**src/rtl/fan_timer_countdown.sv**
```systemverilog
// Fan timer countdown: loads run time in STEP_SEC steps, counts it down
// with a 1 s prescaler while driving fan enable, pulses done on expiry.
module fan_timer_countdown #(
    parameter int CLK_FREQ = 100_000_000,
    parameter int STEP_SEC = 60,
    parameter int MAX_SEC  = 540,
    parameter int CNT_W    = 10
) (
    input  logic             i_clk,
    input  logic             i_reset,
    input  logic             i_add,
    input  logic             i_start,
    input  logic             i_button_C,
    output logic [CNT_W-1:0] o_remain,
    output logic [1:0]       o_state,
    output logic             o_fan_en,
    output logic             o_done
);

    localparam logic [1:0] S_IDLE  = 2'd0;
    localparam logic [1:0] S_RUN   = 2'd1;
    localparam logic [1:0] S_PAUSE = 2'd2;

    localparam int PW = (CLK_FREQ > 1) ? $clog2(CLK_FREQ) : 1;
    localparam logic [PW-1:0]  PMAX  = PW'(CLK_FREQ - 1);
    localparam logic [CNT_W:0] STEPV = (CNT_W + 1)'(STEP_SEC);
    localparam logic [CNT_W:0] MAXV  = (CNT_W + 1)'(MAX_SEC);

    logic [1:0]       state_q, state_d;
    logic [CNT_W-1:0] remain_q, remain_d;
    logic [PW-1:0]    presc_q, presc_d;
    logic             done_q, done_d;

    logic             tick;
    logic             tick_eff;
    logic [CNT_W:0]   add_sum;
    logic [CNT_W:0]   tick_sum;
    logic [CNT_W-1:0] add_sat;
    logic [CNT_W-1:0] tick_sat;

    assign tick     = (state_q == S_RUN) && (presc_q == PMAX);
    // A start in RUN (pause) swallows a coincident tick.
    assign tick_eff = tick && !i_start;

    // Sums are one bit wider than the counter so saturation never wraps.
    assign add_sum  = {1'b0, remain_q} + STEPV;
    assign tick_sum = {1'b0, remain_q} - 1'b1 + STEPV;
    assign add_sat  = (add_sum > MAXV) ? MAXV[CNT_W-1:0] : add_sum[CNT_W-1:0];
    assign tick_sat = (tick_sum > MAXV) ? MAXV[CNT_W-1:0] : tick_sum[CNT_W-1:0];

    // Next-state logic: cancel first, then start/pause/resume, then tick/add.
    always_comb begin
        state_d  = state_q;
        remain_d = remain_q;
        presc_d  = presc_q;
        done_d   = 1'b0;
        if (i_button_C) begin
            state_d  = S_IDLE;
            remain_d = '0;
            presc_d  = '0;
        end else begin
            unique case (state_q)
                S_IDLE: begin
                    if (i_start && (remain_q != '0)) begin
                        state_d = S_RUN;
                        presc_d = '0;
                    end
                end
                S_RUN: begin
                    if (i_start) begin
                        state_d = S_PAUSE;
                    end else if (tick) begin
                        presc_d = '0;
                    end else begin
                        presc_d = presc_q + 1'b1;
                    end
                end
                S_PAUSE: begin
                    if (i_start) begin
                        state_d = S_RUN;
                    end
                end
                default: begin
                    state_d = S_IDLE;
                end
            endcase

            if (tick_eff) begin
                if (i_add) begin
                    remain_d = tick_sat;
                end else if (remain_q == CNT_W'(1)) begin
                    remain_d = '0;
                    state_d  = S_IDLE;
                    done_d   = 1'b1;
                end else begin
                    remain_d = remain_q - 1'b1;
                end
            end else if (i_add) begin
                remain_d = add_sat;
            end
        end
    end

    // State, counter, prescaler and done pulse registers.
    always_ff @(posedge i_clk or posedge i_reset) begin
        if (i_reset) begin
            state_q  <= S_IDLE;
            remain_q <= '0;
            presc_q  <= '0;
            done_q   <= 1'b0;
        end else begin
            state_q  <= state_d;
            remain_q <= remain_d;
            presc_q  <= presc_d;
            done_q   <= done_d;
        end
    end

    assign o_remain = remain_q;
    assign o_state  = state_q;
    assign o_fan_en = (state_q == S_RUN);
    assign o_done   = done_q;

endmodule
```
**config.mk**
```make
export PLATFORM = ihp-sg13g2
export DESIGN_NAME = fan_timer_countdown
export DESIGN_NICKNAME = d
export VERILOG_FILES = /design/src/rtl/fan_timer_countdown.sv
export SDC_FILE = /design/constraint.sdc
export NUM_CORES = 1
export LEC_CHECK = 0
export ABC_CLOCK_PERIOD_IN_PS = 3200
export BUFFER_PORTS_ARGS = -buffer_cell sg13g2_buf_2
export CAP_MARGIN = 10
export CORE_UTILIZATION = 45
export DETAILED_ROUTE_END_ITERATION = 12
export PLACE_DENSITY_LB_ADDON = 0.12
export SYNTH_ARGS = -nofsm -noshare
export SYNTH_HDL_FRONTEND = slang
export SYNTH_SLANG_ARGS = --single-unit
```
**constraint.sdc**
```tcl
create_clock -name i_clk -period 3.2 [get_ports i_clk]
set_input_delay 0.8 -clock i_clk [delete_from_list [all_inputs] [get_ports i_clk]]
set_output_delay 0.8 -clock i_clk [all_outputs]
set_load 0.005 [all_outputs]
```
After elaboration in Yosys (flattened, before gate mapping)

Cells that the tools add are included.

Register bits after elaboration: 40
Output and inout bits: 14
Input bits: 5
Logic and storage cells: 50

Add/sub/neg operators: 5
Equality and inequality tests: 6
Order comparisons: 2
Reduce and logical (&&, ||, !) cells: 9
Multiplexer cells: 24

Operators with widths:

| kind                                                            | count |
|---|---|
| two-way mux 27 bit                                              | 4 |
| two-way mux 10 bit                                              | 7 |
| case mux 27 bit (2 select lines)                                | 1 |
| adder 27 x 1 -> 27 bit, second input constant                   | 1 |
| == test 27 bit, second input constant                           | 1 |
| greater-than comparator 11 x 10 -> 1 bit, second input constant | 2 |
| two-way mux 2 bit                                               | 7 |
| adder 10 x 6 -> 11 bit, second input constant                   | 1 |
| adder 11 x 6 -> 11 bit, second input constant                   | 1 |
| subtractor 10 x 1 -> 11 bit, second input constant              | 1 |
| == test 10 x 1 -> 1 bit, second input constant                  | 1 |
| nonzero test 10 bit                                             | 1 |
| subtractor 10 x 1 -> 10 bit, second input constant              | 1 |
| inequality test 3 bit, second input constant                    | 2 |
| case mux 2 bit (3 select lines)                                 | 1 |
| nonzero test 3 bit                                              | 2 |
| two-way mux 1 bit                                               | 4 |
| logical AND 1 bit                                               | 3 |
| AND reduction 3 bit                                             | 1 |
| == test 2 x 1 -> 1 bit, second input constant                   | 1 |
| == test 2 bit, second input constant                            | 1 |
| logical NOT 2 bit                                               | 1 |
| logical NOT 1 bit                                               | 1 |

Longest topological paths before layout

Gate-level depths: netlist (run 1).

Depth after elaboration: 8
Depth in mapped cells: 9
Mapped depth without buffers: 7

Worst setup path after synthesis (run 1)

No wires, ideal clock.

Path kind: input to register
From: in i_start
To: reg remain_q[8], in the netlist o_remain[8]
Required time: 3.072 ns
Stages on the path: 7
Arrival: 1.588 ns
Buffers on the path: 2
Path slack: 1.484 ns
Library setup time: 0.128 ns
Cell sequence: buf_1 nor4_1 nand4_1 buf_1 nor2_1 nand3_1 o21ai_1

Cells in the longest elaborated chain, start to end: 4
Elaborated cells on any way between the ends: 5
Classes of those cells: 2 x mux; 3 x reduce/logical

RTL lines:

| element              | RTL line | text |
|---|---|---|
| from (decl)          | 12       | `input logic i_start,` |
| logical NOT 1 bit *  | 43       | `assign tick_eff = tick && !i_start;` |
| logical AND 1 bit *  | 43       |  |
| two-way mux 10 bit   | 88       | `if (tick_eff) begin` |
| two-way mux 10 bit   | 57       | `if (i_button_C) begin` |
| to (signal assigned) | 113      | `remain_q <= remain_d;` |
| to (decl)            | 30       | `logic [CNT_W-1:0] remain_q, remain_d;` |

Mark *: on every way between the ends. The rest lies on a longest branch, timed or not.
A chain may end at the register's enable or synchronous reset.

Worst setup path after layout (run 1)

Ends and elaborated chain as after synthesis.

==> flow_metrics.tcl, run 1 <==
set metrics [dict create \
    crit_required_ps 3290 \
    core-area_mm2 0.0106 \
    fillers 628 \
    metal2_length_um 4940 \
    drtPass1Iterations 4 \
    insertion_delay_ps 230 \
    drive_above_1_share_pct 9.04 \
    fin_skew_ps 9.28 \
    critPathArrivalTime_ps 2070 \
    cp-end-kind "flop" \
    synthXorXnorAreaFrac_pct 2.65 \
    wire_per_inst_um 25.1 \
    grt.overflow.total 0 \
    fin_hold_ws_ps 303 \
    io_buffer_count 18 \
    max-cap-violations 0 \
    routed-wl-metal3_um 4040 \
    die_width_um 140 \
    cts_tree "built" \
    rows 27 \
    post-route-drc-count 0 \
    routed-via-count 2726 \
    stdcell_area_mm2 0.00523 \
    grtUsageTotal_pct 7.16 \
    gp_congestion 0.458 \
    syn_nets 359 \
    synth_mux_area_share_pct 0.736 \
    synthCells 354 \
    synth.area.top_cells "dfrbpq_1, o21ai_1, nand2_1, a21oi_1, nor2_1" \
    synth_area_leader_cell "dfrbpq_1" \
    synthFlopType "dfrbpq_1" \
    ctsRootBufferMaster "buf_4" \
    syn_area_per_cell_um2 13.9 \
    grt_start_max_net_pins 9 \
    finalNetCount 394 \
    cts_max_level 3 \
    relSlewSlack_pct 82.3 \
    wl_um 9720 \
    crit_fanout 8 \
    fmax_mhz 506 \
    via_per_inst 7.04 \
    grt_pass1_wl_um 16100 \
    antenna_found_initial 0 \
    holdBufCountCts 0 \
    drt_first_iter_violations 272 \
    drv_fanout 0 \
    yosysUniqueCellTypes 32 \
    dp_hpwl_um 7480 \
    area_growth_pct 5.96 \
    cts.clk_slew.worst_paths_ps 40 \
    dpl-instance-area_mm2 0.00510 \
    cpPeakStageDelay_ps 430 \
    synth_seq_cells 40 \
    clockBufferDepth 2 \
    path_class "input port to flop" \
    p_per_area_mw_per_mm2 198 \
    grt_pass1_vias 2636 \
    io_pins 19 \
    status "finished clean" \
    clock_sinks 40 \
    worst_slew_pin_slew_ps 444 \
    slowest_stage "nand4_1" \
    synth_simple_gate_area_share_pct 34.6 \
    antennaDiodeCount 0 \
    mappedNetlistArea_mm2 0.00493 \
    ir_drop_mv 2.19 \
    ant_nets 0 \
    fp.dieArea_mm2 0.0195 \
    rsz0062_at_grt "no" \
    critPathLaunchType "input port" \
    metal4_wirelength_um 745 \
    yosysWarnings 1 \
    die_h_um 140 \
    synthTopCellsByCount "dfrbpq_1, o21ai_1, nand2_1" \
    ctsResizeCount 0 \
    utilization_pct 49.2 \
    initial_utilization_pct 46.4 \
    power.leakage_nw 356 \
    period_share_pct 61.7 \
    hp-class "flop to flop" \
    setup_tns_ps 0 \
    yosysSeqAreaShare_pct 39.7 \
    synth_comb_area_leader "simple AND/OR/NAND/NOR gates" \
    synth_compound_area_share_pct 17.0 \
    finalSetupViolCount 0 \
    cts_made_buffers 9 \
    taps 0 \
    path_cells "buf_2, buf_1, nor4_1, nand4_1, nor2_1, nand3_1, o21ai_1" \
    drv_slew 0 \
    synth.top_cell.area_share_pct 39.7 \
    post-cts-setup-buffers 0 \
    hold_violations 0 \
    period_minus_slack_ps 1970 \
]
-- through the flow --
stage | total power, mW | setup slack, ps | std cells
6_report | 1.03 | 1230 | 387
5_1_grt | 1.08 | 1070 | 387
4_1_cts | 1.04 | 1250 | 387
3_5_place_dp | 0.825 | 1010 | 378
3_3_place_gp | 0.827 | 989 | 378
2_1_floorplan | 0.790 | 1480 | 354
-- power breakdown --
group	internal, mW	total (mW)	switching (mW)
logic	0.0447	0.122	0.0769
registers	0.689	0.697	0.00811
clock network	0.103	0.216	0.113
total	0.836	1.03	0.198
-- routing by layer --
layer   GRT usage [%]  up-vias  share of wire [%]
Metal5              0        -                  0
Metal4          0.192        0                7.7
Metal3           10.2      101                 42
Metal2           19.4     1262                 51
Metal1              -     1363                  -
-- cell type report --
type	instances	area, um2	share of cell area [%]
Sequential cell	40	1960	37.5
Multi-Input combinational cell	280	2710	51.9
Timing Repair Buffer	42	337	6.46
Clock buffer	9	131	2.50
Inverter	16	87.1	1.67
-- cells in the final DEF (no fill, tap or decap), types with 3 or more instances in the layout --
cell / Yosys / routed
nor2_1: 29 / 29
xor2_1: 3 / 3
nor2b_1: 5 / 5
xnor2_1: 6 / 6
and2_1: 10 / 10
nand4_1: 11 / 11
nand2b_1: 8 / 8
buf_1: 13 / 24
a21oi_1: 24 / 24
inv_1: 16 / 16
buf_2: 2 / 18
nand3_1: 22 / 22
nor3_2: 3 / 3
nand2_1: 31 / 31
and3_1: 5 / 5
or4_1: 4 / 4
buf_4: 1 / 9
dfrbpq_1: 40 / 40
a22oi_1: 12 / 12
nor2_2: 3 / 3
nor3_1: 19 / 19
or3_1: 3 / 3
nand3b_1: 4 / 4
nor4_1: 17 / 17
a21o_1: 10 / 10
or2_1: 6 / 6
o21ai_1: 40 / 40
-- flip-flops by register name, indices dropped and copies added (netlist names) --
register  count
presc_q      27
o_state       2
o_remain     10
o_done        1
-- critical path, delay by kind of cell --
kind / cells / cell delay (ps)
AO/OA/AOI/OAI: 1 / 60
AND/OR/NAND/NOR: 4 / 970
buffers and inverters: 2 / 240
-- cell families (layout without fill, tap and decap cells) --
group                  count (synthesis)  in the layout
XOR/XNOR                               9              9
multiplexers                           2              2
buffers and inverters                 34             67
flip-flops                            40             40
AND/OR/NAND/NOR                      183            183
AO/OA/AOI/OAI                         86             86
-- path summary, 6_finish.rpt --
check,from,to,slack (ps),cells after the start
setup / recovery,i_start,o_remain[8],1230,7
hold / removal,presc_q[6],presc_q[6],300,1
setup reg to reg,presc_q[5],presc_q[26],1400,7
hold reg to reg,presc_q[6],presc_q[6],300,1
max in group asynchronous,i_reset,presc_q[4],1630,5
min in group asynchronous,i_reset,presc_q[17],880,2
Note: power is estimated with default switching activity, not from simulation.
==> run 2, diff against run 1 <==
- ABC_CLOCK_PERIOD_IN_PS: 3200 -> 1950
- clock period: 3.2 -> 1.95 ns (I/O delays scaled with it)
==> run 2 against run 1 <==
  * First-iteration DRC count rose by 4.0%
  * Sequential power rose by 65%
  * Sequential cell count did not move
  * Power rose by 64%
  * Via count fell by 0.73%
  * Design area rose by 0.59%
  * Global-route usage rose by 0.18 points
  * Critical path depth fell by 1
  * Die area did not move
  * Critical path type is now flop to flop
  * Critical endpoint is now o_remain[2]
==> flow_metrics.tcl, run 2 (synthesis gave the netlist of run 1 again) <==
set metrics [dict create \
    drtPass1Iterations 4 \
    die_h_um 140 \
    antenna_found_initial 0 \
    ctsResizeCount 0 \
    initial_utilization_pct 46.4 \
    grtUsageTotal_pct 7.33 \
    antennaDiodeCount 0 \
    r2r-start "presc_q[5]" \
    crit_fanout 7 \
    largest_reg_flops 27 \
    period_minus_slack_ps 1660 \
    p_per_area_mw_per_mm2 323 \
    cp_common_cell "nor3_2" \
    cts_max_level 3 \
    insertion_delay_ps 230 \
    r2r_slack_ps 290 \
    cts_tree "built" \
    grt_pass1_wl_um 16200 \
    area_growth_pct 6.58 \
    worstHoldStart "presc_q[6]" \
    fin_skew_ps 5.39 \
    layout_common_cells "o21ai_1, dfrbpq_1, nand2_1, nor2_1, buf_1" \
    largest_register "presc_q" \
    rows 27 \
    taps 0 \
    critPathArrivalTime_ps 1750 \
    cp-end-kind "flop" \
    critPathLaunchType "flop" \
    drv_slew 0 \
    slowest_stage "nand4_1" \
    wl_um 9940 \
    crit_required_ps 2030 \
    dp_hpwl_um 7780 \
    drive_above_1_share_pct 9.21 \
    max-cap-violations 0 \
    ant_nets 0 \
    drv_fanout 0 \
    routed-via-count 2706 \
    total_power_mw 1.70 \
    fmax_mhz 602 \
    clock_sinks 40 \
    setup_tns_ps 0 \
    finalSetupViolCount 0 \
    ir_drop_mv 3.62 \
    cts.clk_slew.worst_paths_ps 40 \
    finalNetCount 398 \
    via_per_inst 6.92 \
    metal4_wirelength_um 377 \
    utilization_pct 49.5 \
    clockBufferDepth 2 \
    worst_slew_pin_slew_ps 383 \
    post-route-drc-count 0 \
    fp.dieArea_mm2 0.0195 \
    drt_first_iter_violations 283 \
    ctsRootBufferMaster "buf_4" \
    period_share_pct 85.3 \
    wire_per_inst_um 25.4 \
    io_buffer_count 18 \
    hp-class "flop to flop" \
    hold_violations 0 \
    metal2_length_um 5490 \
    holdBufCountCts 0 \
    grt_pass1_vias 2622 \
    stdcell_area_mm2 0.00526 \
    path_cells "nand4_1, nor3_2, nand2_2, nor3_2, a21oi_1, nor4_1" \
    die_width_um 140 \
    dpl-instance-area_mm2 0.00513 \
    relSlewSlack_pct 84.7 \
    rsz0062_at_grt "no" \
    post-cts-setup-buffers 0 \
    gp_congestion 0.450 \
    grt_start_max_net_pins 9 \
    power.leakage_nw 347 \
    core-area_mm2 0.0106 \
    routed-wl-metal3_um 4080 \
    cts_made_buffers 9 \
    grt.overflow.total 0 \
    status "finished clean" \
    worstSetupStartpoint "presc_q[5]" \
    path_class "flop to flop" \
    cpPeakStageDelay_ps 320 \
    io_pins 19 \
]
==> run 2: cell types whose count changed in the layout (fill, tap and decap cells not counted) <==
| cell | change |
|---|---|
| buf_1 | +3 |
| buf_2 | +1 |
==> run 2: critical path: cells and delay by family, from the launching register on <==
kind             cells  cell delay (ps)
AND/OR/NAND/NOR      5             1160
AO/OA/AOI/OAI        1              140
flip-flops           1              220
==> run 2: per-stage QoR <==
stage / worst slack (ps) / cells / hold WS [ps]
after floorplan: 546 / 354 / 272
after global placement: 281 / 382 / 290
after detailed placement: 237 / 382 / 297
after CTS: 295 / 391 / 309
after global routing: 148 / 391 / 324
final: 288 / 391 / 305
==> run 2: metal layers <==
| layer | GRT usage [%] | share of wire (%) | vias up |
|---|---|---|---|
| Metal3 | 10.3 | 41 | 67 |
| Metal5 | 0 | 0 | - |
| Metal4 | 0.311 | 3.8 | 0 |
| Metal1 | - | - | 1376 |
| Metal2 | 20.0 | 55 | 1263 |
==> run 2: worst paths after layout <==
path | to | cells after the start
worst max-delay path | o_remain[2] | 6
worst min-delay path | presc_q[6] | 1
worst max register to register | o_remain[2] | 6
worst min register to register | presc_q[6] | 1
max in group asynchronous | o_remain[7] | 4
min in group asynchronous | presc_q[17] | 2
==> run 2: power breakdown <==
part,total [mW],internal (mW),switching [mW]
clock,0.352,0.169,0.183
combinational,0.200,0.0741,0.125
sequential,1.15,1.13,0.0149
==> run 2: cell type report <==
type                       instances  area [um2]
clock buffer                       9         131
fill                             664        5370
inverter                          16        87.1
multi-input combinational        280        2710
sequential                        40        1960
timing repair buffer              46         368
==> run 3, diff against run 2 <==
- ABC_CLOCK_PERIOD_IN_PS: 1950 -> 1500
- clock period: 1.95 -> 1.5 ns (I/O delays scaled with it)
==> run 3 against run 2 <==
  * Non-clock buffer count rose by 26
  * Clock power rose by 30%
  * Worst setup slack got worse by 230 ps
  * Core utilization is 2.3 points higher
  * Sequential power up 30%
  * Highest routed layer unchanged
  * Register-to-register slack lost 230 ps
==> flow_metrics.tcl, run 3 (synthesis gave the netlist of run 1 again) <==
set metrics [dict create \
    holdBufCountCts 0 \
    final_common_cell "buf_1" \
    ctsRootBufferMaster "buf_4" \
    cts_made_buffers 9 \
    fmax_mhz 694 \
    ir_drop_mv 4.01 \
    antenna_found_initial 0 \
    drive_above_1_share_pct 12.0 \
    crit_required_ps 1590 \
    initial_utilization_pct 46.4 \
    power.leakage_nw 337 \
    grt.overflow.total 0 \
    grt_pass1_vias 2663 \
    fillers 657 \
    relSlewSlack_pct 86.9 \
    p_per_area_mw_per_mm2 403 \
    io_buffer_count 18 \
    post-route-drc-count 0 \
    finalSetupViolCount 0 \
    crit_fanout 7 \
    die_width_um 140 \
    grt_start_max_net_pins 9 \
    wl_um 9940 \
    path_class "flop to flop" \
    metal4_wirelength_um 339 \
    wire_per_inst_um 23.8 \
    dp_slack_ps 37.2 \
    routed-via-count 2788 \
    insertion_delay_ps 230 \
    core-area_mm2 0.0106 \
    taps 0 \
    rsz0062_at_grt "yes" \
    grtUsageTotal_pct 7.15 \
    layout_common_cells "buf_1, o21ai_1, dfrbpq_1, nand2_1" \
    cts.clk_slew.worst_paths_ps 40 \
    cts_max_level 3 \
    clockBufferDepth 2 \
    critPathLaunchType "flop" \
    routed-wl-metal3_um 4190 \
    drt_first_iter_violations 277 \
    area_growth_pct 11.4 \
    period_share_pct 96.1 \
    drv_slew 0 \
    drtPass1Iterations 4 \
    ant_nets 0 \
    cts_tree "built" \
    rows 27 \
    status "finished clean" \
    die_h_um 140 \
    via_per_inst 6.69 \
    grt_pass1_wl_um 15800 \
    worst_slew_pin_slew_ps 327 \
    max-cap-violations 0 \
    finalNetCount 424 \
    largest_reg_flops 27 \
    cp-end-kind "flop" \
    drv_fanout 0 \
    hold_violations 0 \
    gp_congestion 0.467 \
    io_pins 19 \
    dp_hpwl_um 7780 \
    fp.dieArea_mm2 0.0195 \
    fin_ws_ps 59.2 \
    antennaDiodeCount 0 \
    fin_skew_ps 5.86 \
    critPathArrivalTime_ps 1530 \
    hp-class "flop to flop" \
    metal2_length_um 5410 \
    fin_hold_ws_ps 305 \
    period_minus_slack_ps 1440 \
    clock_sinks 40 \
    largest_register "presc_q" \
]
run 3: power by group:
| group | switching [mW] | internal, mW |
|---|---|---|
| logic | 0.167 | 0.104 |
| registers | 0.0184 | 1.47 |
| clock network | 0.237 | 0.220 |
run 3: cell type report:
type                    count  area [um2]  share of cell area (%)
clock buffers               9         131                    2.38
inverters                  16        87.1                    1.58
multi-input cells         280        2720                    49.5
flip-flops and latches     40        1960                    35.6
repair buffers             72         599                    10.9
run 3: final timing paths:
| path | start | endpoint | slack (ps) | depth (start not counted) |
|---|---|---|---|---|
| setup / recovery | presc_q[15] | o_remain[2] | 60 | 8 |
| hold / removal | presc_q[6] | presc_q[6] | 310 | 1 |
| setup reg to reg | presc_q[15] | o_remain[2] | 60 | 8 |
| hold reg to reg | presc_q[6] | presc_q[6] | 310 | 1 |
| max in group asynchronous | i_reset | o_remain[7] | 640 | 4 |
| min in group asynchronous | i_reset | presc_q[26] | 480 | 2 |
run 3: what timing repair did:
action                                  4_1_cts  5_1_grt
endpoints found under the setup margin        0       11
resized for setup                             0        5
setup buffers                                 0        3
run 3: through the flow:
stage / utilization (%) / power [mW] / TNS, ps / cells / area (um2)
3_5_place_dp: 49.9 / 1.77 / 0 / 405 / 5310
6_report: 51.7 / 2.22 / 0 / 417 / 5500
3_3_place_gp: 49.9 / 1.77 / 0 / 405 / 5310
2_1_floorplan: - / 1.69 / 0 / 354 / 4930
5_1_grt: 51.7 / 2.31 / -98.9 / 417 / 5500
4_1_cts: 51.2 / 2.23 / 0 / 414 / 5440
run 3: layer usage:
| layer | track usage, % | part of all wire, % | vias to the layer above |
|---|---|---|---|
| Metal3 | 10.6 | 42 | 80 |
| Metal1 | - | - | 1429 |
| Metal4 | 0 | 3.4 | 0 |
| Metal2 | 19.1 | 54 | 1279 |
| Metal5 | 0 | 0 | - |
run 3: worst max-delay path: stages (launching register included):
cell	delay (ps)
dfrbpq_1	210
nand3_1	150
buf_1	130
nor4_1	190
nand2_1	180
nor3_2	150
buf_8	110
a21oi_1	60
nor4_1	120
